`config.mk`:
```
export PLATFORM = asap7
export DESIGN_NAME = elapsed_timer_flat
export DESIGN_NICKNAME = d
export VERILOG_FILES = /design/src/rtl/elapsed_timer_if.sv /design/src/rtl/elapsed_timer.sv /design/src/flat_wrapper.sv
export SDC_FILE = /design/constraint.sdc
export NUM_CORES = 1
export LEC_CHECK = 0
export BUFFER_PORTS_ARGS = -buffer_cell BUFx4_ASAP7_75t_R
export CELL_PAD_IN_SITES_DETAIL_PLACEMENT = 1
export CELL_PAD_IN_SITES_GLOBAL_PLACEMENT = 1
export CORE_MARGIN = 1
export CORE_UTILIZATION = 50
export CORNER = TC
export CTS_CLUSTER_DIAMETER = 5
export DETAILED_ROUTE_END_ITERATION = 12
export PLACE_DENSITY_LB_ADDON = 0.3
export SYNTH_ARGS = -nofsm -noshare
export SYNTH_HDL_FRONTEND = slang
export SYNTH_SLANG_ARGS = --single-unit
export TNS_END_PERCENT = 100
```
`constraint.sdc`:
```
# times in ps, capacitances in fF
create_clock -name clk -period 1130 [get_ports clk]
set_input_delay 169.5 -clock clk [delete_from_list [all_inputs] [get_ports clk]]
set_output_delay 169.5 -clock clk [all_outputs]
set_load 1 [all_outputs]
```
`src/rtl/elapsed_timer_if.sv`:
```
// rtl/elapsed_timer_if.sv - control/status bundle between the elapsed timer and its user
interface elapsed_timer_if #(
  parameter int WIDTH = 32
);

  // Controls, driven by the user of the timer
  logic             i_run;
  logic             i_clear;
  logic [WIDTH-1:0] i_threshold;

  // Status, driven by the timer
  logic [WIDTH-1:0] o_elapsed;
  logic             o_sec_tick;
  logic             o_reached;
  logic             o_saturated;

  modport master (
    output i_run,
    output i_clear,
    output i_threshold,
    input  o_elapsed,
    input  o_sec_tick,
    input  o_reached,
    input  o_saturated
  );

  modport slave (
    input  i_run,
    input  i_clear,
    input  i_threshold,
    output o_elapsed,
    output o_sec_tick,
    output o_reached,
    output o_saturated
  );

endinterface

```
`src/rtl/elapsed_timer.sv`:
```
// rtl/elapsed_timer.sv - saturating count-up seconds timer with sticky threshold flag
module elapsed_timer #(
  parameter int WIDTH         = 32,
  parameter int TICKS_PER_SEC = 100_000_000
) (
  input  logic          clk,
  input  logic          rst,
  elapsed_timer_if.slave bus
);

  localparam int PW = (TICKS_PER_SEC > 1) ? $clog2(TICKS_PER_SEC) : 1;
  localparam logic [PW-1:0] P_TERM = PW'(TICKS_PER_SEC - 1);

  typedef enum logic [1:0] {
    S_IDLE = 2'd0,
    S_RUN  = 2'd1,
    S_HOLD = 2'd2
  } state_t;

  state_t           r_state;
  logic [PW-1:0]    r_prescaler;
  logic [WIDTH-1:0] r_elapsed;
  logic             r_sec_tick;
  logic             r_reached;
  logic             r_saturated;
  logic             r_clear_d;

  logic             w_clear_edge;
  logic             w_at_term;
  logic             w_at_max;
  logic             w_reach_hit;

  assign w_clear_edge = bus.i_clear & ~r_clear_d;
  assign w_at_term    = (r_prescaler == P_TERM);
  assign w_at_max     = &r_elapsed;
  // A zero threshold disables the reminder entirely
  assign w_reach_hit  = (bus.i_threshold != '0) && (r_elapsed >= bus.i_threshold);

  assign bus.o_elapsed   = r_elapsed;
  assign bus.o_sec_tick  = r_sec_tick;
  assign bus.o_reached   = r_reached;
  assign bus.o_saturated = r_saturated;

  // Delayed copy of clear so only its rising edge acts; a held clear lets counting resume
  always_ff @(posedge clk or posedge rst) begin
    if (rst) begin
      r_clear_d <= 1'b0;
    end else begin
      r_clear_d <= bus.i_clear;
    end
  end

  // Run/hold state machine with prescaler, seconds counter and sticky flags
  always_ff @(posedge clk or posedge rst) begin
    if (rst) begin
      r_state     <= S_IDLE;
      r_prescaler <= '0;
      r_elapsed   <= '0;
      r_sec_tick  <= 1'b0;
      r_reached   <= 1'b0;
      r_saturated <= 1'b0;
    end else begin
      r_sec_tick <= 1'b0;
      if (w_clear_edge) begin
        // Clear beats everything, including a coincident terminal count
        r_state     <= S_IDLE;
        r_prescaler <= '0;
        r_elapsed   <= '0;
        r_reached   <= 1'b0;
        r_saturated <= 1'b0;
      end else begin
        r_reached <= r_reached | w_reach_hit;
        case (r_state)
          S_IDLE: begin
            if (bus.i_run) begin
              r_state <= S_RUN;
            end
          end
          S_RUN: begin
            // The cycle in which run drops still counts; the pause starts after it
            if (w_at_term) begin
              r_prescaler <= '0;
              r_sec_tick  <= 1'b1;
              if (w_at_max) begin
                r_saturated <= 1'b1;
              end else begin
                r_elapsed <= r_elapsed + 1'b1;
              end
            end else begin
              r_prescaler <= r_prescaler + 1'b1;
            end
            if (!bus.i_run) begin
              r_state <= S_HOLD;
            end
          end
          S_HOLD: begin
            // Prescaler is left untouched so a partial second survives the pause
            if (bus.i_run) begin
              r_state <= S_RUN;
            end
          end
          default: begin
            r_state <= S_IDLE;
          end
        endcase
      end
    end
  end

endmodule

```
`src/flat_wrapper.sv`:
```
// flat-port wrapper written by rule: the top's interface ports become plain ports
module elapsed_timer_flat 
#(
  parameter int WIDTH         = 32,
  parameter int TICKS_PER_SEC = 100_000_000
)
  (clk, rst, bus_i_run, bus_i_clear, bus_i_threshold, bus_o_elapsed, bus_o_sec_tick, bus_o_reached, bus_o_saturated);
  elapsed_timer_if #(.WIDTH(WIDTH)) bus_i ();
  input  logic clk;
  input  logic rst;
  input wire logic [$bits(bus_i.i_run)-1:0] bus_i_run;
  input wire logic [$bits(bus_i.i_clear)-1:0] bus_i_clear;
  input wire logic [$bits(bus_i.i_threshold)-1:0] bus_i_threshold;
  output wire logic [$bits(bus_i.o_elapsed)-1:0] bus_o_elapsed;
  output wire logic [$bits(bus_i.o_sec_tick)-1:0] bus_o_sec_tick;
  output wire logic [$bits(bus_i.o_reached)-1:0] bus_o_reached;
  output wire logic [$bits(bus_i.o_saturated)-1:0] bus_o_saturated;
  assign bus_i.i_run = bus_i_run;
  assign bus_i.i_clear = bus_i_clear;
  assign bus_i.i_threshold = bus_i_threshold;
  assign bus_o_elapsed = bus_i.o_elapsed;
  assign bus_o_sec_tick = bus_i.o_sec_tick;
  assign bus_o_reached = bus_i.o_reached;
  assign bus_o_saturated = bus_i.o_saturated;
  elapsed_timer #(.WIDTH(WIDTH), .TICKS_PER_SEC(TICKS_PER_SEC)) u_core (.clk(clk), .rst(rst), .bus(bus_i));
endmodule
```
==> results of run 1 <==
[final timing paths]
path | startpoint | to | slack [ps] | cells after the start
hold / removal | u_core.r_prescaler[25]$_DFFE_PP0P_ | u_core.r_prescaler[25]$_DFFE_PP0P_ | 61 | 1
min in group asynchronous | rst | u_core.r_prescaler[26]$_DFFE_PP0P_ | 165 | 3
setup reg to reg | u_core.bus.o_elapsed[1]$_DFFE_PP0P_ | u_core.bus.o_elapsed[6]$_DFFE_PP0P_ | 659 | 6
max in group asynchronous | rst | u_core.bus.o_elapsed[12]$_DFFE_PP0P_ | 911 | 3
hold reg to reg | u_core.r_prescaler[25]$_DFFE_PP0P_ | u_core.r_prescaler[25]$_DFFE_PP0P_ | 61 | 1
setup / recovery | u_core.bus.o_elapsed[1]$_DFFE_PP0P_ | u_core.bus.o_elapsed[6]$_DFFE_PP0P_ | 659 | 6
[per-layer routing]
metal,vias to the layer above,global-route usage,part of all wire
M1,1917,-,-
M2,2953,0.262,0.39
M3,376,0.213,0.48
M4,52,0.0256,0.10
M5,0,0.0349,0.031
M6,0,0,0
M7,-,0,0
[sequential cells by signal, indices dropped and copies added (netlist names)]
name and count:
u_core.r_state 2, u_core.bus.o_saturated 1, u_core.bus.o_sec_tick 1, u_core.r_prescaler 27
u_core.r_clear_d 1, u_core.bus.o_reached 1, u_core.bus.o_elapsed 32
[power groups by stage]
stage | Combinational [uW] | Clock, uW | Sequential, uW
3_3_place_gp | 44.4 | 0 | 64.2
2_1_floorplan | 36.3 | 0 | 58.2
6_report | 45.3 | 50.8 | 63.4
5_1_grt | 47.4 | 53.7 | 64.1
3_5_place_dp | 45.2 | 0 | 64.6
4_1_cts | 45.4 | 51.1 | 63.2
[worst max-delay path: cells and delay by family, from the launching register on]
kind,cells,cell delay (ps)
and+or+nand+nor,4,282
DFF,1,92
AOI/OAI and AO/OA,2,70
[kinds of logic (layout without fill, tap and decap cells)]
kind of cell	after synthesis	in the layout	synth area share
compound gates	115	115	0.217
xor+xnor	21	21	0.0509
fa+ha+maj	5	5	0.00993
buf+inv	79	137	0.0717
flops	65	65	0.373
other cells	1	65	0.000662
simple gates	194	194	0.277
[final cells by class]
type | instances | share of cell area
flip-flops and latches | 65 | 0.317
repair buffers | 72 | 0.0940
clock buffers | 11 | 0.0167
multi-input cells | 335 | 0.471
well taps | 84 | 0.0315
inverters | 49 | 0.0277
clock inverters | 5 | 0.00581
tie cells | 65 | 0.0365
[synthesized netlist by cell type (7+ instances only)]
master	number
DFFASRHQNx1	65
INVx1	49
OR4x1	40
OR3x1	36
AND2x2	22
BUFx2	22
NOR2x1	21
NAND2x1	20
OAI21x1	19
OR5x1	17
AND3x1	16
AOI21x1	16
OA211x2	14
OAI22x1	14
XNOR2x2	14
OR2x2	12
AO21x1	10
OA21x2	10
OA22x2	8
XOR2x2	7
[metrics by stage]
stage / instances / setup slack, ps / power [uW]
finish: 686 / 659 / 160
global placement: 670 / 643 / 109
floorplan: 544 / 739 / 94.6
CTS: 686 / 666 / 160
global route: 686 / 647 / 165
detailed placement: 670 / 637 / 110
==> results_dict.tcl, run 1 <==
set metrics [dict create \
    seq_power_share 0.397 \
    cts_buffers 9 \
    ioPinCount 71 \
    seq_area_frac_synth 0.373 \
    nets 633 \
    period_needed_ps 471 \
    initial_core_util 0.509 \
    gp_congestion 0.535 \
    multiInputGateArea_um2 36.7 \
    yosysUniqueCellTypes 35 \
    worstSkewPairLatency_ps 64 \
    dpl.hpwl_um 1150 \
    hold_viol 0 \
    worst_pin_slew_ps 213 \
    avgRoutedWirePerCell_um 2.30 \
    grt_use_total 0.109 \
    drtIter0Drc 115 \
    rows 42 \
    drt-m2-wl_um 607 \
    worstPathMaxFanout 25 \
    end_kind "flip-flop" \
    status "finished, final reports clean" \
    drive_gt1_frac 0.314 \
    setup_tns_ps 0 \
    min_path_type "flip-flop to flip-flop" \
    cts_resized 0 \
    clock-root-buffer "BUFx4" \
    p_per_area_nw_per_um2 2050 \
    finClkSkew_ps 4.23 \
    finalSetupViolCount 0 \
    switchingPower_uw 60.6 \
    final_util 0.600 \
    cp.required_ps 1173 \
    h-tree-depth 3 \
    p_int_uw 98.8 \
    drt_first_pass_iters 3 \
    die-area_um2 182 \
    rsz0062_at_grt "false" \
    cts_tree "done" \
    seqCellArea_um2 24.6 \
    antenna_cells 0 \
    crit_type "flip-flop to flip-flop" \
    drc 0 \
    final_area_um2 77.8 \
    fp.coreArea_um2 130 \
    cp.arrival_ps 514 \
    clk_pin_slew_ps 23 \
    period_share 0.417 \
    area_growth_pct 17.8 \
    drv_slew 0 \
    grt-ovfl-total 0 \
    pwr-share-clk 0.319 \
    synth.avg_cell_area_um2 0.138 \
    drt_wl_total_um 1580 \
    synth_top_area_cell "DFFASRHQNx1" \
    cts_setup_buffers 0 \
    ys_warn_count 1 \
    startpoint_type "flip-flop" \
    syn-instance-count 480 \
    grt_max_degree 66 \
    swShare 0.380 \
    mostFrequentLayoutCell "BUFx4" \
    grt_pass1_vias 5068 \
    die_x_um 13.5 \
    synth_ff_type "DFFASRHQNx1" \
    synth.area.top_cells "DFFASRHQNx1, OR4x1, OR3x1, XNOR2x2, OAI21x1" \
    worst_ir_drop_vdd_mv 0.877 \
    grt_pass1_wl_um 2540 \
    crit_slowest_cell "NOR2x1" \
    vias 5298 \
    holdWs_ps 61.3 \
    m3WireLength_um 760 \
    portBuffers 70 \
    fillers 956 \
    cts_buffer_depth 2 \
    async_flop_share 1.00 \
    crit_chain "OR4x1 -> OR3x2 -> OR3x1 -> NOR2x1 -> AOI211x1 -> OAI22x1" \
    clkSinkCount 65 \
    critPathMaxStageDelay_ps 97 \
    die_h_um 13.5 \
    netlist_area_um2 66.1 \
    clock.fmax_ghz 2.12 \
    avgViaCountPerCell 7.72 \
    final_cell_mix "BUFx4, DFFASRHQNx1, TIEHIx1, INVx1, OR4x1" \
    route.m4.wl_um 157 \
    maxCapViolCount 0 \
    drtAntennaViolNets 0 \
    max_slew_margin 0.335 \
    combPwrFrac 0.284 \
    synth_top_area_frac 0.373 \
    ys_ff_latch 65 \
    p_leak_uw 0.0579 \
    post_dp_cell_area_um2 76.1 \
    hold_buffers 0 \
]
Note: power is estimated with default switching activity, not from simulation.
==> run 2: changes to the inputs <==
Settings changed: ABC_AREA from default to 1, CORE_UTILIZATION 50 to 47.
Clock period 1130 ps to 490 ps, I/O delays scaled along.
==> run 2 against run 1 <==
Against the previous run: clock skew rose by 0.69 ps; register-to-register slack lost 570 ps; sequential cell count did not move; non-clock buffer count up 5; via count up 10%; critical path depth increased by 4; critical path type unchanged; largest power group is now the clock network; highest routed layer unchanged.
==> results_dict.tcl, run 2 <==
set metrics [dict create \
    h-tree-depth 3 \
    antenna_cells 0 \
    synth.area.top_cells "DFFASRHQNx1, NAND2x1, INVx1, NOR2x1, AND3x1" \
    fp.coreArea_um2 163 \
    critPathMaxStageDelay_ps 88 \
    yosysUniqueCellTypes 37 \
    die_x_um 14.9 \
    crit_chain "NOR3x1 -> NAND3x2 -> NOR3x1 -> NAND3x2 -> NOR3x1 -> NAND2x1 -> OAI21x1 -> BUFx3 -> NAND2x1 -> NAND2x2" \
    mostFrequentLayoutCell "NAND2x1" \
    async_flop_share 1.00 \
    ioPinCount 71 \
    drtAntennaViolNets 0 \
    area_growth_pct 17.0 \
    seq_power_share 0.350 \
    die-area_um2 222 \
    vias 5848 \
    drive_gt1_frac 0.217 \
    synth.avg_cell_area_um2 0.120 \
    finClkSkew_ps 4.92 \
    grt_pass1_vias 5881 \
    worst_slack_ps 85.5 \
    setup_tns_ps 0 \
    rsz0062_at_grt "false" \
    final_cell_mix "NAND2x1, INVx1, BUFx4, DFFASRHQNx1, TIEHIx1" \
    synth_ff_type "DFFASRHQNx1" \
    startpoint_type "flip-flop" \
    crit_type "flip-flop to flip-flop" \
    holdPathStages 1 \
    pwr-share-clk 0.387 \
    portBuffers 70 \
    initial_core_util 0.481 \
    die_h_um 14.9 \
    cp.arrival_ps 462 \
    status "finished, final reports clean" \
    drt_wl_total_um 1740 \
    syn-instance-count 654 \
    end_kind "flip-flop" \
    grt-ovfl-total 0 \
    combPwrFrac 0.262 \
    avgViaCountPerCell 6.60 \
    cts_resized 0 \
    cts_buffers 9 \
    synth_top_area_cell "DFFASRHQNx1" \
    drt_first_pass_iters 3 \
    period_needed_ps 404 \
    yosys-top-cells-count "NAND2x1, INVx1, DFFASRHQNx1" \
    nets 823 \
    cp.required_ps 547 \
    worst_pin_slew_ps 195 \
    fillers 1297 \
    dp_slack_ps 94.7 \
    r2r_cells 10 \
    p_per_area_nw_per_um2 3290 \
    finalSetupViolCount 0 \
    hold_viol 0 \
    largest_reg_flops 32 \
    p_leak_uw 0.0714 \
    seq_area_frac_synth 0.314 \
    worstPathMaxFanout 17 \
    yosysMostFrequentCell "NAND2x1" \
    p_int_uw 187 \
    rows 47 \
    cpMostUsedCell "NOR3x1" \
    max_slew_margin 0.391 \
    grt_max_degree 42 \
    drv_slew 0 \
    switchingPower_uw 115 \
    min_path_type "input port to flip-flop" \
    cts_tree "done" \
    drc 0 \
    clkSinkCount 65 \
    synth_top_area_frac 0.314 \
    clock-root-buffer "BUFx4" \
    worstSkewPairLatency_ps 63 \
    clock.fmax_ghz 2.47 \
    crit_slowest_cell "DFFASRHQNx1" \
    clk_pin_slew_ps 24 \
    period_share 0.825 \
    avgRoutedWirePerCell_um 1.96 \
    grt_pass1_wl_um 2860 \
    worst_ir_drop_vdd_mv 1.29 \
    cts_setup_buffers 0 \
    maxCapViolCount 0 \
    cts_buffer_depth 2 \
    gp_congestion 0.547 \
    drtIter0Drc 81 \
    ys_warn_count 1 \
    ys_ff_latch 65 \
    dpl.hpwl_um 1390 \
    hold_buffers 0 \
    grt_use_total 0.0980 \
    swShare 0.380 \
    netlist_area_um2 78.4 \
]
[run 2: cell types whose count changed after synthesis, moves of 12 or more]
cell,before,now
OR3x1,36,13
AO21x1,10,26
OR4x1,40,6
AND3x1,16,43
NOR2x1,21,60
XNOR2x2,14,2
INVx1,49,120
NAND2x1,20,129
NAND3x1,0,13
OR5x1,17,0
[run 2: layout make-up]
class	instances	area, um2	area share
inverter	123	5.44	0.0593
clock inverter	3	0.262	0.00286
timing repair buffer	77	7.76	0.0846
multi-input combinational	446	46.6	0.508
clock buffer	13	1.47	0.0161
sequential	65	24.6	0.269
tie	65	2.84	0.0310
tap	94	2.74	0.0299
[run 2: metal layers]
layer	track usage	up-vias	routed length, um
M1	-	2281	-
M2	0.222	3248	672
M3	0.211	277	904
M4	0.0202	42	123
M5	0.0212	0	36
M6	0	0	0
M7	0	-	0
[run 2: worst max-delay path, delay by kind of cell (launching register included)]
family | cells | cell delay (ps)
AO/OA/AOI/OAI | 1 | 15
flip-flops | 1 | 88
AND/OR/NAND/NOR | 8 | 243
buffers and inverters | 1 | 41
[run 2: power by group through the flow]
stage | clock network (uW) | registers [uW] | logic (uW)
5_1_grt | 124 | 106 | 83.6
3_5_place_dp | 0 | 109 | 79.3
3_3_place_gp | 0 | 109 | 78.0
2_1_floorplan | 0 | 106 | 58.9
6_report | 117 | 106 | 79.2
4_1_cts | 119 | 106 | 79.5
[run 2: path summary, 6_finish.rpt]
path / from / endpoint / slack [ps]
worst max register to register: u_core.bus.o_elapsed[0]$_DFFE_PP0P_ / u_core.bus.o_elapsed[4]$_DFFE_PP0P_ / 86
min in group asynchronous: rst / u_core.bus.o_elapsed[0]$_DFFE_PP0P_ / 55
max in group asynchronous: rst / u_core.r_prescaler[8]$_DFFE_PP0P_ / 313
worst min-delay path: bus_i_clear / u_core.r_clear_d$_DFF_PP0_ / 16
worst max-delay path: u_core.bus.o_elapsed[0]$_DFFE_PP0P_ / u_core.bus.o_elapsed[4]$_DFFE_PP0P_ / 86
worst min register to register: u_core.bus.o_saturated$_DFFE_PP0P_ / u_core.bus.o_saturated$_DFFE_PP0P_ / 59
[run 2: per-stage QoR]
| stage | hold WS (ps) | cell area (um2) | utilization | total power, uW | cells |
|---|---|---|---|---|---|
| finish | 15.9 | 91.7 | 0.562 | 302 | 886 |
| global route | 11.0 | 91.7 | 0.562 | 314 | 886 |
| CTS | 14.4 | 91.7 | 0.562 | 305 | 886 |
| detailed placement | 59.5 | 90.0 | 0.552 | 188 | 870 |
| global placement | 57.9 | 90.0 | 0.552 | 187 | 870 |
| floorplan | 56.2 | 81.2 | - | 165 | 718 |
[run 2: logic make-up (layout without fill, tap and decap cells)]
| group | after synthesis | after routing | synth area share |
|---|---|---|---|
| simple gates | 319 | 319 | 0.399 |
| compound gates | 104 | 104 | 0.150 |
| xor+xnor | 16 | 16 | 0.0327 |
| flops | 65 | 65 | 0.314 |
| fa+ha+maj | 7 | 7 | 0.0117 |
| other cells | 1 | 65 | 0.000558 |
| buf+inv | 142 | 216 | 0.0911 |
==> run 3: changes to the inputs <==
Settings changed: CORE_UTILIZATION 47 to 42.
Clock period 490 ps to 355 ps, I/O delays scaled along.
==> run 3 against run 2 <==
Against the previous run: non-clock buffer count increased by 72; sequential power increased by 34%; sequential share of layout area decreased by 2.3 points; sequential cell count unchanged; clock power increased by 50%; via count increased by 8.8%; first-iteration DRC count increased by 65%; die area increased by 10%; total power increased by 51%; routed wire length increased by 13%; combinational power increased by 76%; utilization decreased by 1.7 points; critical path type unchanged; critical endpoint is now u_core.bus.o_elapsed[12]$_DFFE_PP0P_; largest cell class unchanged.
==> results_dict.tcl, run 3 (synthesized netlist as in run 2, its figures left out) <==
set metrics [dict create \
    status "finished, final reports clean" \
    drt_first_pass_iters 5 \
    p_leak_uw 0.0883 \
    drtAntennaViolNets 0 \
    fp.coreArea_um2 184 \
    drv_slew 0 \
    drtIter0Drc 134 \
    min_path_type "input port to flip-flop" \
    final_cell_mix "INVx1, NAND2x1, BUFx4, BUFx3" \
    drt_wl_total_um 1960 \
    multiInputGateArea_um2 47.7 \
    cts_tree "done" \
    end_kind "flip-flop" \
    gp_congestion 0.554 \
    maxCapViolCount 0 \
    drive_gt1_frac 0.307 \
    finalSetupViolCount 0 \
    largest_reg_flops 32 \
    grt_use_total 0.0972 \
    startpoint_type "flip-flop" \
    worst_pin_slew_ps 160 \
    clk_pin_slew_ps 25 \
    area_growth_pct 27.9 \
    clock-root-buffer "BUFx4" \
    die_h_um 15.7 \
    die_x_um 15.7 \
    cp.arrival_ps 407 \
    antenna_cells 0 \
    post_dp_cell_area_um2 94.3 \
    period_needed_ps 348 \
    dpl.hpwl_um 1470 \
    cts_buffer_depth 2 \
    grt_max_degree 35 \
    max_slew_margin 0.499 \
    finClkSkew_ps 5.05 \
    die-area_um2 245 \
    cp.required_ps 413 \
    seqCellArea_um2 24.6 \
    final_area_um2 100 \
    grt_pass1_vias 6257 \
    period_share 0.981 \
    clock.fmax_ghz 2.87 \
    crit_type "flip-flop to flip-flop" \
    power_uw 457 \
    fillers 1398 \
    worst_ir_drop_vdd_mv 2.01 \
    drc 0 \
    grt-ovfl-total 0 \
    ioPinCount 71 \
    hold_viol 0 \
    clkSinkCount 65 \
    h-tree-depth 3 \
    worstPathMaxFanout 15 \
    worstSkewPairLatency_ps 65 \
    initial_core_util 0.427 \
    vias 6360 \
    portBuffers 70 \
    avgViaCountPerCell 6.60 \
    rows 50 \
    p_per_area_nw_per_um2 4550 \
    cts_buffers 9 \
    nets 895 \
    avgRoutedWirePerCell_um 2.03 \
    grt_pass1_wl_um 3080 \
]
-- run 3: changes by cell type in the layout (fill, tap and decap cells not counted), moves of 2 or more --
cell	delta
BUFx3	+63
NAND2x1	-14
NAND2x2	+14
BUFx6f	+5
INVx1	-4
INVx2	+4
BUFx10	+2
-- run 3: critical path, stage by stage (launching register included) --
cell and delay (ps):
DFFASRHQNx1 70, BUFx3 25, NOR3x1 22, NAND3x2 33
NOR3x2 23, NAND3x2 30, NOR3x1 29, NAND2x1 21
OAI21x1 19, BUFx10 35, NAND2x1 18, NAND2x1 11
-- run 3: area by class of cell --
cell class              instances  share of cell area
well taps                     100              0.0291
multi-input cells             446               0.476
clock inverters                 4             0.00393
inverters                     123              0.0548
clock buffers                  12              0.0150
repair buffers                149               0.147
flip-flops and latches         65               0.246
tie cells                      65              0.0284
-- run 3: final timing paths --
check	cells past startpoint	slack, ps	to	from
setup reg to reg	11	7	u_core.bus.o_elapsed[12]$_DFFE_PP0P_	u_core.bus.o_elapsed[1]$_DFFE_PP0P_
setup / recovery	11	7	u_core.bus.o_elapsed[12]$_DFFE_PP0P_	u_core.bus.o_elapsed[1]$_DFFE_PP0P_
hold reg to reg	1	58	u_core.bus.o_reached$_DFF_PP0_	u_core.bus.o_reached$_DFF_PP0_
hold / removal	2	10	u_core.r_clear_d$_DFF_PP0_	bus_i_clear
min in group asynchronous	2	21	u_core.r_clear_d$_DFF_PP0_	rst
max in group asynchronous	3	231	u_core.bus.o_elapsed[29]$_DFFE_PP0P_	rst
-- run 3: per-stage QoR --
stage / TNS, ps / setup slack (ps) / cells / utilization / hold slack [ps]
floorplan: -254 / -15.4 / 718 / - / 42.9
global placement: 0 / 1.43 / 911 / 0.513 / 57.7
detailed placement: -123 / -8.57 / 911 / 0.513 / 59.2
CTS: 0 / 0.376 / 946 / 0.535 / 9.37
global route: -17.8 / -3.31 / 964 / 0.546 / 5.54
finish: 0 / 6.57 / 964 / 0.546 / 10.5
-- run 3: report_power, final --
part           internal [uW]  switching, uW
Clock                   85.0           90.9
Combinational           61.9           76.8
Sequential               135           7.33
-- run 3: what timing repair did --
item | CTS | global route
gates resized for setup | 9 | 9
setup buffers | 17 | 17
gates cloned | 1 | 1
hold endpoints to repair | 1 | 0
pin swaps | 5 | 11
hold buffers | 1 | 0
endpoints found under the setup margin | 25 | 31
-- run 3: layer usage --
metal / global-route usage / wire length [um]
M2: 0.222 / 777
M3: 0.205 / 1000
M4: 0.0225 / 138
M5: 0.0206 / 41
M6: 0 / 0
M7: 0 / 0
